===== config.mk =====
export PLATFORM = asap7
export DESIGN_NAME = rotozoom_frame_params
export DESIGN_NICKNAME = d
export VERILOG_FILES = /design/src/rtl/rotozoom_pkg.sv /design/src/rtl/seq_mul_s16.sv /design/src/rtl/rotozoom_frame_params.sv
export SDC_FILE = /design/constraint.sdc
export NUM_CORES = 1
export LEC_CHECK = 0
export ABC_CLOCK_PERIOD_IN_PS = 280
export BUFFER_PORTS_ARGS = -buffer_cell BUFx2_ASAP7_75t_R
export CORE_MARGIN = 2
export CORE_UTILIZATION = 55
export CORNER = BC
export CTS_CLUSTER_DIAMETER = 5
export DETAILED_ROUTE_END_ITERATION = 10
export PLACE_DENSITY = 0.91
export SKIP_CTS_REPAIR_TIMING = 1
export SLEW_MARGIN = 20
export SYNTH_ARGS = -nofsm -noshare
export SYNTH_HDL_FRONTEND = slang
export SYNTH_SLANG_ARGS = --single-unit

===== constraint.sdc =====
# times in ps, capacitances in fF
create_clock -name clk -period 280 [get_ports clk]
set_input_delay 14 -clock clk [delete_from_list [all_inputs] [get_ports clk]]
set_output_delay 14 -clock clk [all_outputs]
set_load 2 [all_outputs]

===== src/rtl/rotozoom_pkg.sv =====
// Shared widths, defaults and FSM encoding for the rotozoom per-frame parameter generator.
package rotozoom_pkg;

    localparam int unsigned TEX_FRAC_W    = 17;
    localparam int unsigned TABLE_W       = 16;
    localparam int unsigned ANGLE_W       = 9;
    localparam int unsigned PROD_W        = 32;
    localparam int unsigned DEFAULT_SHIFT = 21;

    typedef enum logic [1:0] {
        StIdle,
        StLookup,
        StMul,
        StCommit
    } state_e;

    // Floor-shift a product and keep the low texture-coordinate bits.
    function automatic logic [TEX_FRAC_W-1:0] scale_product(logic signed [PROD_W-1:0] p,
                                                           int unsigned shift);
        logic signed [PROD_W-1:0] s;
        s = p >>> shift;
        return s[TEX_FRAC_W-1:0];
    endfunction

endpackage


===== src/rtl/seq_mul_s16.sv =====
// 16x16 signed sequential multiplier: one load cycle, 16 shift-add iterations on magnitudes,
// sign applied to the accumulated magnitude at the output.
module seq_mul_s16
    import rotozoom_pkg::*;
(
    input  logic                      clk,
    input  logic                      rst_n,
    input  logic                      start,
    input  logic signed [TABLE_W-1:0] a,
    input  logic signed [TABLE_W-1:0] b,
    output logic                      done,
    output logic signed [PROD_W-1:0]  product
);

    logic               running_q;
    logic               done_q;
    logic               neg_q;
    logic [3:0]         iter_q;
    logic [PROD_W-1:0]  acc_q;
    logic [PROD_W-1:0]  mcand_q;
    logic [TABLE_W-1:0] mplier_q;
    logic [TABLE_W-1:0] mag_a;
    logic [TABLE_W-1:0] mag_b;

    // |-32768| is 32768, which still fits the unsigned 16-bit magnitude.
    always_comb begin
        mag_a = a[TABLE_W-1] ? TABLE_W'(-a) : TABLE_W'(a);
        mag_b = b[TABLE_W-1] ? TABLE_W'(-b) : TABLE_W'(b);
    end

    always_ff @(posedge clk or negedge rst_n) begin
        if (!rst_n) begin
            running_q <= 1'b0;
            done_q    <= 1'b0;
            neg_q     <= 1'b0;
            iter_q    <= '0;
            acc_q     <= '0;
            mcand_q   <= '0;
            mplier_q  <= '0;
        end else if (start) begin
            running_q <= 1'b1;
            done_q    <= 1'b0;
            neg_q     <= a[TABLE_W-1] ^ b[TABLE_W-1];
            iter_q    <= '0;
            acc_q     <= '0;
            mcand_q   <= PROD_W'(mag_a);
            mplier_q  <= mag_b;
        end else begin
            done_q <= 1'b0;
            if (running_q) begin
                if (mplier_q[0]) begin
                    acc_q <= acc_q + mcand_q;
                end
                mcand_q  <= mcand_q << 1;
                mplier_q <= mplier_q >> 1;
                iter_q   <= iter_q + 4'd1;
                if (iter_q == 4'd15) begin
                    running_q <= 1'b0;
                    done_q    <= 1'b1;
                end
            end
        end
    end

    assign done    = done_q;
    assign product = neg_q ? PROD_W'(-acc_q) : acc_q;

endmodule


===== src/rtl/rotozoom_frame_params.sv =====
// Per-frame rotozoom parameter generator: advances the angle on frame start, computes strides
// and line-start offsets with one shared multiplier, and publishes all four atomically.
module rotozoom_frame_params
    import rotozoom_pkg::*;
#(
    parameter int unsigned CENTRE_X  = 320,
    parameter int unsigned CENTRE_Y  = 240,
    parameter int unsigned SHIFT     = DEFAULT_SHIFT,
    parameter int unsigned TABLE_LAT = 1
) (
    input  logic                  clk,
    input  logic                  rst_n,
    input  logic                  frame_start,
    input  logic [TABLE_W-1:0]    sin_val,
    input  logic [TABLE_W-1:0]    cos_val,
    input  logic [TABLE_W-1:0]    scale_val,
    output logic [ANGLE_W-1:0]    angle_idx,
    output logic [TEX_FRAC_W-1:0] u_stride,
    output logic [TEX_FRAC_W-1:0] v_stride,
    output logic [TEX_FRAC_W-1:0] u_start,
    output logic [TEX_FRAC_W-1:0] v_start,
    output logic                  params_valid,
    output logic                  busy,
    output logic                  overrun
);

    localparam logic signed [TABLE_W-1:0] CentreX = TABLE_W'(CENTRE_X);
    localparam logic signed [TABLE_W-1:0] CentreY = TABLE_W'(CENTRE_Y);

    state_e state_q, state_d;

    logic [ANGLE_W-1:0]    angle_q;
    logic                  overrun_q;
    logic [7:0]            lat_cnt_q;
    logic [1:0]            op_q;
    logic [1:0]            op_sel;
    logic                  first_q;
    logic signed [TABLE_W-1:0] sin_q, cos_q, scale_q;
    logic [TEX_FRAC_W-1:0] us_q, vs_q, uo_q;
    logic [TEX_FRAC_W-1:0] u_stride_q, v_stride_q, u_start_q, v_start_q;

    logic                      lookup_last;
    logic                      last_done;
    logic                      mul_start;
    logic                      mul_done;
    logic signed [TABLE_W-1:0] mul_a, mul_b;
    logic signed [PROD_W-1:0]  product;
    logic [TEX_FRAC_W-1:0]     product_scaled;

    assign lookup_last    = (state_q == StLookup) && (lat_cnt_q == 8'(TABLE_LAT));
    assign last_done      = (state_q == StMul) && mul_done && (op_q == 2'd3);
    assign product_scaled = scale_product(product, SHIFT);

    always_ff @(posedge clk or negedge rst_n) begin
        if (!rst_n) begin
            state_q <= StIdle;
        end else begin
            state_q <= state_d;
        end
    end

    always_comb begin
        state_d = state_q;
        unique case (state_q)
            StIdle:   if (frame_start) state_d = StLookup;
            StLookup: if (lookup_last) state_d = StMul;
            StMul:    if (last_done) state_d = StCommit;
            StCommit: state_d = StIdle;
            default:  state_d = StIdle;
        endcase
    end

    // The next operation is launched in the same cycle the previous one reports done.
    always_comb begin
        busy         = (state_q != StIdle);
        params_valid = (state_q == StCommit);
        mul_start    = (state_q == StMul) && (first_q || (mul_done && (op_q != 2'd3)));
        op_sel       = mul_done ? op_q + 2'd1 : op_q;
    end

    always_comb begin
        mul_a = scale_q;
        mul_b = cos_q;
        unique case (op_sel)
            2'd0: begin mul_a = scale_q; mul_b = cos_q; end
            2'd1: begin mul_a = scale_q; mul_b = sin_q; end
            2'd2: begin mul_a = CentreX; mul_b = cos_q; end
            2'd3: begin mul_a = CentreY; mul_b = sin_q; end
            default: ;
        endcase
    end

    seq_mul_s16 u_mul (
        .clk     (clk),
        .rst_n   (rst_n),
        .start   (mul_start),
        .a       (mul_a),
        .b       (mul_b),
        .done    (mul_done),
        .product (product)
    );

    always_ff @(posedge clk or negedge rst_n) begin
        if (!rst_n) begin
            angle_q    <= '0;
            overrun_q  <= 1'b0;
            lat_cnt_q  <= '0;
            op_q       <= '0;
            first_q    <= 1'b0;
            sin_q      <= '0;
            cos_q      <= '0;
            scale_q    <= '0;
            us_q       <= '0;
            vs_q       <= '0;
            uo_q       <= '0;
            u_stride_q <= '0;
            v_stride_q <= '0;
            u_start_q  <= '0;
            v_start_q  <= '0;
        end else begin
            first_q <= lookup_last;
            if (state_q == StIdle && frame_start) begin
                angle_q <= angle_q + 9'd1;
            end
            if (state_q != StIdle && frame_start) begin
                overrun_q <= 1'b1;
            end
            lat_cnt_q <= (state_q == StLookup) ? lat_cnt_q + 8'd1 : 8'd0;
            if (lookup_last) begin
                sin_q   <= sin_val;
                cos_q   <= cos_val;
                scale_q <= scale_val;
                op_q    <= '0;
            end
            if (state_q == StMul && mul_done) begin
                op_q <= op_q + 2'd1;
                case (op_q)
                    2'd0:    us_q <= product_scaled;
                    2'd1:    vs_q <= product_scaled;
                    2'd2:    uo_q <= product_scaled;
                    default: ;
                endcase
            end
            // All four outputs move on the same edge so a reader never sees a mixed set.
            if (last_done) begin
                u_stride_q <= us_q;
                v_stride_q <= vs_q;
                u_start_q  <= TEX_FRAC_W'(-uo_q);
                v_start_q  <= product_scaled;
            end
        end
    end

    assign angle_idx = angle_q;
    assign overrun   = overrun_q;
    assign u_stride  = u_stride_q;
    assign v_stride  = v_stride_q;
    assign u_start   = u_start_q;
    assign v_start   = v_start_q;

endmodule


Word-level counts from Yosys, hierarchy flattened

Cells that the tools add are included.

Output and inout bits: 80
Word-level logic and storage cells: 99
Flip-flop bits (word level): 241

Bitwise operators: 1
Add/sub/neg operators: 9
Reductions and logical operators: 23
Equality and inequality tests: 15
Multiplexer cells: 28

Operators by type and width:

| kind                | number |
|---|---|
| $mux 32             | 6 |
| $mux 16             | 4 |
| $pmux 16 s3         | 1 |
| $add 32x32->32      | 1 |
| $neg 16->16         | 2 |
| $neg 32->32         | 1 |
| $pmux 16 s2         | 1 |
| $neg 17->17         | 1 |
| $eq 2x2->1 const B  | 6 |
| $mux 2              | 6 |
| $add 9x1->9 const B | 1 |
| $add 8x1->8 const B | 1 |
| $eq 8x1->1 const B  | 1 |
| $mux 4              | 2 |
| $mux 8              | 1 |
| $ne 2x2->1 const B  | 4 |
| $pmux 2 s4          | 1 |
| $reduce_and 2->1    | 4 |
| $reduce_bool 2->1   | 4 |
| $logic_and 1x1->1   | 7 |
| $eq 2x1->1 const B  | 3 |
| $logic_not 2->1     | 3 |
| $mux 1              | 6 |
| $reduce_or 2->1     | 3 |
| other kinds (6)     | 6 |

Depth between registers and ports, before layout

Gate-level depths: netlist of the first run.

Word-level depth: 8
Depth in mapped cells: 12
Gate-level depth less buffers: 11

Cells and area by module

Synthesis of the first run repeated with hierarchy kept, for this count alone.

Cells, all modules: 1591
Area, all modules: 223.570 µm²

By module, submodules not included:

| module                | area each (µm²) | instances | cells an instance | sequential area each (µm²) |
|---|---|---|---|---|
| seq_mul_s16           | 119.498         | 1         | 918               | 32.980 |
| rotozoom_frame_params | 104.072         | 1         | 673               | 56.483 |

Worst setup path before layout of the first run

No wires, ideal clock.

Path kind: register -> register
From: reg u_mul.acc_q[0]
To: reg u_mul.acc_q[30]
Data arrival time: 270.3 ps
Setup time: 14.6 ps
Data required time: 265.4 ps
Clock period less this slack: 284.8 ps
Path slack: -4.8 ps
Stages on the path, launching flop included: 12
Cells stage by stage: DFFASRHQNx1 -> NOR2x1 -> FAx1 -> MAJx2 -> MAJx2 -> OR3x1 -> AOI211x1 -> NOR3x1 -> OA21x2 -> OR5x1 -> NAND2x1 -> OR2x2

Longest elaborated chain between the ends: 4

RTL lines:

| item                   | RTL line          | text |
|---|---|---|
| from (decl)            | seq_mul_s16.sv:19 | `logic [PROD_W-1:0] acc_q;` |
| from (signal assigned) | seq_mul_s16.sv:52 | `acc_q <= acc_q + mcand_q;` |
| $add 32x32->32         | seq_mul_s16.sv:52 |  |
| $mux 32                | seq_mul_s16.sv:51 | `if (mplier_q[0]) begin` |
| $mux 32                | seq_mul_s16.sv:50 | `if (running_q) begin` |
| $mux 32                | seq_mul_s16.sv:40 | `end else if (start) begin` |

Every way passes these cells. The select of a mux whose other input is x is not followed.
A chain may end at the register's enable or synchronous reset.

Worst setup path after layout of the first run

From: reg u_mul.acc_q[1]
To: reg u_mul.acc_q[30]

Same word-level chain as after synthesis.

==> results of run 1 <==
worst min-delay path, cell delays in order:
cell,delay [ps]
BUFx2,10
BUFx2,12
BUFx2,12
BUFx2,12
AO21x1,14
BUFx2,13
layout make-up:
class,instances,area [um^2]
fillers,1456,113.2
multi-input cells,1012,105.9
flip-flops and latches,236,89.46
repair buffers,445,34.32
tie cells,236,10.32
clock buffers,48,7.494
inverters,118,5.176
well taps,142,4.141
clock inverters,12,1.575
sequential cells by signal (all words and copies together) (netlist names), 2 cells and up:
name,count
u_mul.mcand_q,32
u_mul.acc_q,32
u_start,12
lat_cnt_q,8
state_q,2
u_mul.iter_q,4
uo_q,11
scale_q,16
vs_q,11
cos_q,16
u_stride,11
u_mul.mplier_q,16
us_q,11
op_q,2
angle_idx,9
v_start,11
v_stride,11
sin_q,16
cell families after synthesis:
logic type / count (synthesis) / synth area share [%]
AO/OA/AOI/OAI: 373 / 18.66
XOR/XNOR: 105 / 8.090
adder cells (fa/ha/maj): 38 / 2.426
buffers and inverters: 233 / 6.601
flip-flops: 236 / 42.91
other: 1 / 0.02098
AND/OR/NAND/NOR: 494 / 21.29
cells in the final DEF (no fill, tap or decap), types with 9 or more instances in the layout:
| cell | count |
|---|---|
| AND2x2 | 64 |
| AOI21x1 | 28 |
| NOR2x1 | 70 |
| DFFASRHQNx1 | 236 |
| NAND2x1 | 160 |
| OR2x2 | 41 |
| OR3x1 | 50 |
| INVx1 | 117 |
| AO21x1 | 128 |
| XOR2x2 | 47 |
| BUFx2 | 348 |
| OAI21x1 | 47 |
| MAJx2 | 37 |
| OR4x1 | 9 |
| TIEHIx1 | 236 |
| AND4x1 | 21 |
| OA211x2 | 44 |
| AND3x1 | 58 |
| BUFx8 | 33 |
| OA21x2 | 101 |
| BUFx3 | 97 |
| XNOR2x2 | 56 |
worst paths after layout:
kind                       slack (ps)              end      startpoint  cells past startpoint
max in group asynchronous         198      scale_q[15]           rst_n                      5
hold reg to reg                    40       u_start[6]      u_start[6]                      1
setup reg to reg                   -8  u_mul.acc_q[30]  u_mul.acc_q[1]                     11
min in group asynchronous           6          us_q[0]           rst_n                      5
hold / removal                      2         sin_q[3]      sin_val[3]                      6
setup / recovery                   -8  u_mul.acc_q[30]  u_mul.acc_q[1]                     11
power by group:
group	switching (uW)	total (uW)	internal (uW)
combinational	2270	4940	2670
sequential	448	2050	1600
clock	532	1240	705
total	3250	8230	4980
per-stage QoR:
step / hold WS [ps] / total power (uW) / instance area (um^2) / util, %
floorplan: -2.904 / 6029 / 218.8 / -
global placement: 28.72 / 6534 / 232.1 / 62.45
detailed placement: 28.86 / 6615 / 232.1 / 62.45
CTS: -47.24 / 7846 / 241.2 / 64.89
global route: -0.3013 / 8451 / 258.4 / 69.53
finish: 2.237 / 8230 / 258.4 / 69.53
routing by layer:
layer,track usage [%],vias to the layer above
M4,2.173,180
M7,0,-
M5,1.616,0
M2,19.67,8864
M1,-,5891
M6,0,0
M3,19.15,1372
==> reports/results.ini, run 1 <==
[min_path]
hold_path_class=input pin to flop

[drt]
firstDrtPassIters=4
routed-wl-m3_mm=2.656
drtIter0Drc=485
post_drt_wl_per_cell_um=2.173
totalWireLength_mm=4.887
wl_m4_um=597
ant_nets=0
vias=16310
drc=0
wl_m2_mm=1.481
vias_per_cell=7.251
dr.max_layer_used=M5

[timing]
slew_headroom_pct=38.31
tightest_slew_ps=197.4
hold_violations=0
fin_ws_ps=-7.586
min_period_over_period_pct=102.7
clock_skew_ps=6.763
maxSlewViolCount=0
tns_ps=-48.80
finalCriticalPeriod_ps=287.6
fmax_ghz=3.477
setup_viol=17
grt_setup_unrepaired=true

[yosys]
syn_avg_cell_area_um2=0.1409
synth-seq-area-share_pct=42.91
synthFlopType=DFFASRHQNx1
ys_types=38
synth_async_sr_flop_share_pct=100.0
yosysMostFrequentCell=DFFASRHQNx1
synth_area_leaders=DFFASRHQNx1 (43%), NAND2x1 (6.7%), AO21x1 (5.5%)
synth_warnings=1
synth_top_area_cell=DFFASRHQNx1
synth.top_cell.area_share_pct=42.91
ys_top_cells_by_count=DFFASRHQNx1 (236), NAND2x1 (160), AO21x1 (131)
synth_area_um2=208.5
synthCells=1480
ys_ff_latch=236

[cts]
cts_max_level=2
cts-root-buf=BUFx4
clk_pin_slew_ps=12
insertion_delay_ps=72
cts_tree=done
clkSinkCount=236
numCtsBuffers=34
clock_path_buffers=3

[floorplanning]
row_count=71
start_util_pct=56.11
dieArea_um2=550.8
core-area_um2=371.6
chipWidth_um=23.47
die_y_um=23.47
io_pins=131

[setup_path]
critical_path_buf_inv_count=1
path_class=flop to flop
arrival_ps=342
cpLargestDelayFamily=simple AND/OR/NAND/NOR gates
cp_slowest_cell=DFFASRHQNx1
cp-start-kind=flop
crit_required_ps=334
cp_common_cell=MAJx2
worstPathMaxFanout=4
crit_chain=INVx2, FAx1, MAJx2, MAJx2, OR3x2, AOI211x1, NOR3x1, OA21x2, OR5x1, NAND2x1, OR2x2
cpPeakStageDelay_ps=50
end_kind=flop

[job]
cap_violations=0

[global_route]
grt_start_max_net_pins=63
globalRouteOverflowTotal=0
track_usage_pct=8.786
grt_pass1_wl_mm=6.659
grt_pass1_vias=13330

[placement]
gp_congestion=0.5717
dpl.hpwl_mm=3.120
place_inst=1963
portBuffers=130
place_ws_ps=-8.776

[power_and_ir_drop]
max-vdd-ir-drop_mv=10.41
leakage_uw=0.1469
power_density_nw_per_um2=31850

[final_layout]
drive_gt1_share_pct=43.09
fin_nets=2135
area_delta_synth_final_pct=23.92
final_cells=2249
antenna_cells=0

[status]
violations=negative setup slack
outcome=finished, violations left

Power figures use the tool's default switching activity.
==> run 2: changes to the inputs <==
--- a/config.mk
+++ b/config.mk
@@ -5,14 +5,14 @@
 export SDC_FILE = /design/constraint.sdc
 export NUM_CORES = 1
 export LEC_CHECK = 0
-export ABC_CLOCK_PERIOD_IN_PS = 280
+export ABC_CLOCK_PERIOD_IN_PS = 360
 export BUFFER_PORTS_ARGS = -buffer_cell BUFx2_ASAP7_75t_R
 export CORE_MARGIN = 2
-export CORE_UTILIZATION = 55
+export CORE_UTILIZATION = 60
 export CORNER = BC
 export CTS_CLUSTER_DIAMETER = 5
 export DETAILED_ROUTE_END_ITERATION = 10
-export PLACE_DENSITY = 0.91
+export PLACE_DENSITY = 0.94
 export SKIP_CTS_REPAIR_TIMING = 1
 export SLEW_MARGIN = 20
 export SYNTH_ARGS = -nofsm -noshare
==> constraint.sdc (replaced) <==
# times in ps, capacitances in fF
create_clock -name clk -period 360 [get_ports clk]
set_input_delay 18 -clock clk [delete_from_list [all_inputs] [get_ports clk]]
set_output_delay 18 -clock clk [all_outputs]
set_load 2 [all_outputs]
==> run 2 against run 1 <==
Compared with the run above: sequential power down 15%; critical endpoint is now u_mul.mplier_q[14]; sequential cell count did not move; total power is 24% lower; the flow now finishes without violations; combinational power shrank 29%; non-clock buffer count decreased by 97; register-to-register slack improved by 37 ps; global-route usage up 0.76 points; largest power group unchanged.
==> reports/results.ini, run 2 (same netlist as run 1, synthesis figures left out) <==
[final_layout]
area_delta_synth_final_pct=19.82
mostFrequentLayoutCells=BUFx2 (334), DFFASRHQNx1 (236), TIEHIx1 (236)
fin_nets=2037  ; -4.6%
antenna_cells=0  ; unchanged
top_regs=u_mul.acc_q (32), u_mul.mcand_q (32)
finalInstanceArea_um2=249.8  ; -3.3%
final_common_cell=BUFx2
drive_gt1_share_pct=40.15  ; -2.9 points

[timing]
hold_violations=0  ; unchanged
tightest_slew_ps=233.0  ; +35.54 ps
tns_ps=0  ; +48.80 ps
fmax_ghz=3.025  ; -13%
maxSlewViolCount=0  ; unchanged
whs_ps=5.084  ; +2.847 ps
min_period_over_period_pct=91.82  ; -11 points
finalCriticalPeriod_ps=330.6  ; +42.98 ps
clock_skew_ps=7.915  ; +1.151 ps
slew_headroom_pct=27.20  ; -11 points
setup_viol=0  ; -17
grt_setup_unrepaired=false

[cts]
cts_max_level=2  ; unchanged
insertion_delay_ps=74  ; +2 ps
clkSinkCount=236  ; unchanged
cts_tree=done
clock_path_buffers=3  ; unchanged
numCtsBuffers=35  ; +2.9%
cts-root-buf=BUFx4
clk_pin_slew_ps=13  ; about the same

[power_and_ir_drop]
power_density_nw_per_um2=25030  ; -21%
clkPwrFrac_pct=16.3  ; +1.3 points
p_seq_share_pct=27.9  ; +3.0 points
leakage_uw=0.1385  ; -5.7%
switching_share_pct=40.27  ; +0.79 points
power.internal_uw=3735  ; -25%
p_comb_share_pct=55.9  ; -4.1 points
max-vdd-ir-drop_mv=8.692  ; -16%
power_switching_uw=2518  ; -22%

[floorplanning]
chipWidth_um=22.64  ; -3.5%
io_pins=131  ; unchanged
start_util_pct=61.14  ; +5.0 points
dieArea_um2=512.6  ; -6.9%
core-area_um2=341.1  ; -8.2%
row_count=68  ; -4.2%
die_y_um=22.64  ; -3.5%

[drt]
firstDrtPassIters=4  ; unchanged
drtIter0Drc=438  ; -9.7%
ant_nets=0  ; unchanged
drc=0  ; unchanged
post_drt_wl_per_cell_um=2.360  ; +8.6%
vias=16310  ; unchanged
vias_per_cell=7.599  ; +4.8%
totalWireLength_mm=5.065  ; +3.6%

[global_route]
gr-usage-m3_pct=21.70  ; +2.6 points
globalRouteOverflowTotal=0  ; unchanged
track_usage_pct=9.551  ; +0.76 points
grt_start_max_net_pins=62  ; -1.6%
busiest_layer=M3
grt_use_m2_pct=20.50  ; +0.83 points
use_m4_pct=2.237  ; +0.064 points
grt_pass1_vias=13240  ; -0.70%
grt_pass1_wl_mm=6.615  ; -0.66%

[setup_path]
end_kind=flop
worstPathMaxFanout=20  ; +16
crit_chain=XNOR2x2, AND2x2, AO21x1, OAI21x1, OR5x1, OR5x1, OA21x2, XOR2x2, OA21x2
cpPeakStageDelay_ps=64  ; +14 ps
cp-start-kind=flop
critical_path_buf_inv_count=0  ; -1
cp_slowest_cell=DFFASRHQNx1
crit_required_ps=417  ; +83 ps
path_class=flop to flop
cpLargestDelayFamily=simple AND/OR/NAND/NOR gates
arrival_ps=387  ; +46 ps

[placement]
portBuffers=130  ; unchanged
gp_congestion=0.5639  ; -1.4%
placed_area_um2=225.7  ; -2.8%
dpl.hpwl_mm=3.042  ; -2.5%

[job]
cap_violations=0  ; unchanged

[status]
outcome=completed

[min_path]
hold_path_class=input pin to flop

==> run 2: cell count changes in the layout (fill, tap and decap cells not counted), moves of 2 or more <==
cell          change
INVx5             -3
INVx4             +3
INVx3             +3
AO21x2            -2
BUFx3            -85
AO21x1            +2
CKINVDCx6p67      +2
CKINVDCx5p33      -2
BUFx2            -14
==> run 2: worst min-delay path: cells and delay by family <==
kind | cells | cell delay [ps]
AOI/OAI and AO/OA | 1 | 14
buffers and inverters | 5 | 60
==> run 2: power by group through the flow <==
| stage | logic [uW] | registers [uW] | clock network [uW] |
|---|---|---|---|
| after floorplan | 3150 | 1540 | 0 |
| after global placement | 3180 | 1720 | 0 |
| after detailed placement | 3230 | 1730 | 0 |
| after CTS | 3240 | 1720 | 1010 |
| after global routing | 3600 | 1760 | 1050 |
| final | 3490 | 1740 | 1020 |
==> run 2: per-stage QoR <==
step / instances / util (%) / power, uW / worst slack [ps]
3_5_place_dp: 1884 / 66.16 / 4968 / 47.35
2_1_floorplan: 1715 / - / 4689 / 75.15
4_1_cts: 1946 / 68.98 / 5970 / 41.93
3_3_place_gp: 1884 / 66.16 / 4902 / 51.31
5_1_grt: 2146 / 73.25 / 6402 / 26.89
6_report: 2146 / 73.25 / 6253 / 29.44
==> run 2: area by class of cell <==
class	instances	area [um^2]
multi-input combinational	1010	105.3
inverter	118	5.161
clock inverter	15	1.808
clock buffer	47	7.786
sequential	236	89.46
tap	136	3.966
timing repair buffer	348	26.01
tie	236	10.32
fill	1253	91.23
==> run 2: per-layer routing <==
metal	wire, um	part of all wire, %
M7	0	0
M6	0	0
M5	172	3.4
M4	652	13
M3	2836	56
M2	1404	28
==> run 2: path summary, 6_finish.rpt <==
path,startpoint,end,slack [ps],cells past startpoint
min,scale_val[2],scale_q[2],5,6
max,op_q[0],u_mul.mplier_q[14],29,9
min in group asynchronous,rst_n,u_mul.mplier_q[1],5,5
max in group asynchronous,rst_n,u_mul.acc_q[26],260,5
min reg2reg,u_start[4],u_start[4],41,1
max reg2reg,op_q[0],u_mul.mplier_q[14],29,9
==> run 3: changes to the inputs <==
--- a/config.mk
+++ b/config.mk
@@ -10,11 +10,12 @@
 export CORE_MARGIN = 2
 export CORE_UTILIZATION = 60
 export CORNER = BC
+export CTS_BUF_LIST = BUFx16f_ASAP7_75t_R
 export CTS_CLUSTER_DIAMETER = 5
 export DETAILED_ROUTE_END_ITERATION = 10
+export GPL_TIMING_DRIVEN = 0
 export PLACE_DENSITY = 0.94
 export SKIP_CTS_REPAIR_TIMING = 1
-export SLEW_MARGIN = 20
 export SYNTH_ARGS = -nofsm -noshare
 export SYNTH_HDL_FRONTEND = slang
 export SYNTH_SLANG_ARGS = --single-unit
==> run 3 against run 2 <==
Compared with the run above: clock skew rose by 2.4 ps; register-to-register slack improved by 17 ps; non-clock buffer count increased by 51; sequential share of layout area down 1.2 points; worst setup slack better by 17 ps; via count rose by 1.6%; critical endpoint is now u_mul.acc_q[28]; largest power group unchanged.
==> reports/results.ini, run 3 (same netlist as run 1, synthesis figures left out) <==
[status]
outcome=completed

[global_route]
grt_pass1_vias=13950  ; +5.4%
grt_start_max_net_pins=87  ; +40%
globalRouteOverflowTotal=0  ; unchanged
track_usage_pct=10.64  ; +1.1 points
grt_pass1_wl_mm=7.235  ; +9.4%

[final_layout]
antenna_cells=0  ; unchanged
multi_input_area_um2=105.2  ; about the same
fin_nets=2084  ; +2.3%
post-route-util_pct=75.80  ; +2.5 points
drive_gt1_share_pct=41.32  ; +1.2 points
fillCellCount=1199  ; -4.3%
final_cells=2193  ; +2.2%
top_regs=u_mul.acc_q (32), u_mul.mcand_q (32)
area_delta_synth_final_pct=23.98
ff_latch_area_um2=89.46  ; unchanged
mostFrequentLayoutCells=BUFx2 (388), DFFASRHQNx1 (236), TIEHIx1 (236)
final_common_cell=BUFx2

[cts]
cts_max_level=1  ; -1
cts-root-buf=BUFx16f
clk_pin_slew_ps=12  ; about the same
insertion_delay_ps=66  ; -8 ps
clock_path_buffers=3  ; unchanged
cts_tree=done
numCtsBuffers=31  ; -11%
clkSinkCount=236  ; unchanged

[drt]
vias_per_cell=7.554  ; -0.59%
vias=16570  ; +1.6%
firstDrtPassIters=4  ; unchanged
totalWireLength_mm=5.239  ; +3.4%
drtIter0Drc=446  ; +1.8%
drc=0  ; unchanged
post_drt_wl_per_cell_um=2.389  ; +1.2%
ant_nets=0  ; unchanged

[setup_path]
r2r_cells=11  ; +2
cpPeakStageDelay_ps=51  ; -14 ps
regToRegEndpoint=u_mul.acc_q[28]
arrival_ps=362  ; -26 ps
worstPathMaxFanout=4  ; -80%
r2r-start=u_mul.mcand_q[1]
critical_path_buf_inv_count=1  ; +1
cp_slowest_cell=DFFASRHQNx1
crit_required_ps=408  ; -9 ps
path_depth=11  ; +2
path_class=flop to flop
cpLargestDelayFamily=simple AND/OR/NAND/NOR gates
end_kind=flop
reg2reg_setup_slack_ps=46  ; +17 ps
crit_chain=INVx1, FAx1, MAJx2, MAJx2, OR3x1, AOI211x1, NOR3x1, OAI21x1, NOR2x1, OR5x1, OAI21x1
cp-start-kind=flop

[placement]
gp_congestion=0.5818  ; +3.2%
place_inst=1984  ; +5.3%
dpl.hpwl_mm=3.443  ; +13%
portBuffers=130  ; unchanged
place_ws_ps=53.31  ; +5.959 ps

[floorplanning]
io_pins=131  ; unchanged
row_count=68  ; unchanged
core-area_um2=341.1  ; unchanged
chipWidth_um=22.64  ; unchanged
dieArea_um2=512.6  ; unchanged
die_y_um=22.64  ; unchanged
start_util_pct=61.14  ; unchanged

[timing]
fmax_ghz=3.186  ; +5.3%
min_period_over_period_pct=87.20  ; -4.6 points
slew_headroom_pct=34.07  ; +6.9 points
maxSlewViolCount=0  ; unchanged
finalCriticalPeriod_ps=313.9  ; -16.65 ps
setup_viol=0  ; unchanged
tightest_slew_ps=211.0  ; -22.00 ps
grt_setup_unrepaired=false
tns_ps=0  ; unchanged
fin_ws_ps=46.09  ; +16.65 ps
hold_violations=0  ; unchanged
clock_skew_ps=10.35  ; +2.438 ps

[power_and_ir_drop]
max-vdd-ir-drop_mv=11.65  ; +34%
power_density_nw_per_um2=26090  ; +4.2%
leakage_uw=0.1480  ; +6.9%
power_uw=6745  ; +7.9%

[min_path]
hp-start=scale_val[1]
hold_path_class=input pin to flop
holdPathEnd=scale_q[1]
hold_depth=5  ; -1

[job]
cap_violations=0  ; unchanged

## run 3: cell types whose count changed in the layout (fill, tap and decap cells not counted), moves of 4 or more
cell     previous run  this run
BUFx16f             0        34
BUFx2             334       388
BUFx3              12         5
BUFx4               6         0
BUFx6f              6         2
BUFx8              33         0
INVx5               3         9
## run 3: worst min-delay path, cell delays in order
cell    delay, ps
BUFx2          11
BUFx2          13
BUFx2          12
AO21x1         14
BUFx2          13
## run 3: layer usage
metal	wire, um	global-route usage [%]	share of wire, %	vias to the layer above
M7	6	0	0.11	-
M6	1	0	0.019	4
M5	165	2.025	3.1	4
M4	729	2.904	14	219
M3	2899	24.21	55	1600
M2	1436	22.21	27	8946
M1	-	-	-	5793
## run 3: worst max path at each step
stage	slack [ps]	from	to
floorplan	75	u_mul.acc_q[0]	u_mul.acc_q[30]
global placement	37	rst_n	u_stride[7]
detailed placement	53	u_mul.acc_q[0]	u_mul.acc_q[28]
CTS	49	u_mul.acc_q[1]	u_mul.acc_q[28]
global route	37	u_mul.acc_q[0]	u_mul.acc_q[26]
finish	46	u_mul.mcand_q[1]	u_mul.acc_q[28]
## run 3: stage by stage
step / instance area (um^2) / hold WS [ps]
3_3_place_gp: 232.2 / 32.76
6_report: 258.5 / 3.246
5_1_grt: 258.5 / 2.677
3_5_place_dp: 233.2 / 20.48
2_1_floorplan: 218.8 / 1.097
4_1_cts: 247.5 / -53.85
## run 3: layout make-up
| class | instances | area share [%] |
|---|---|---|
| Tie cell | 236 | 3.993 |
| Inverter | 118 | 1.997 |
| Tap cell | 136 | 1.534 |
| Sequential cell | 236 | 34.61 |
| Clock buffer | 31 | 3.846 |
| Clock inverter | 27 | 1.675 |
| Buffer | 115 | 3.328 |
| Multi-Input combinational cell | 1010 | 40.71 |
| Timing Repair Buffer | 284 | 8.313 |
## run 3: power by group
part	total (uW)	switching [uW]	leakage [uW]	internal [uW]
Combinational	3750	1790	0.110	1960
Sequential	1590	339	0.0261	1250
Clock	1410	565	0.0123	845
Total	6740	2690	0.148	4050
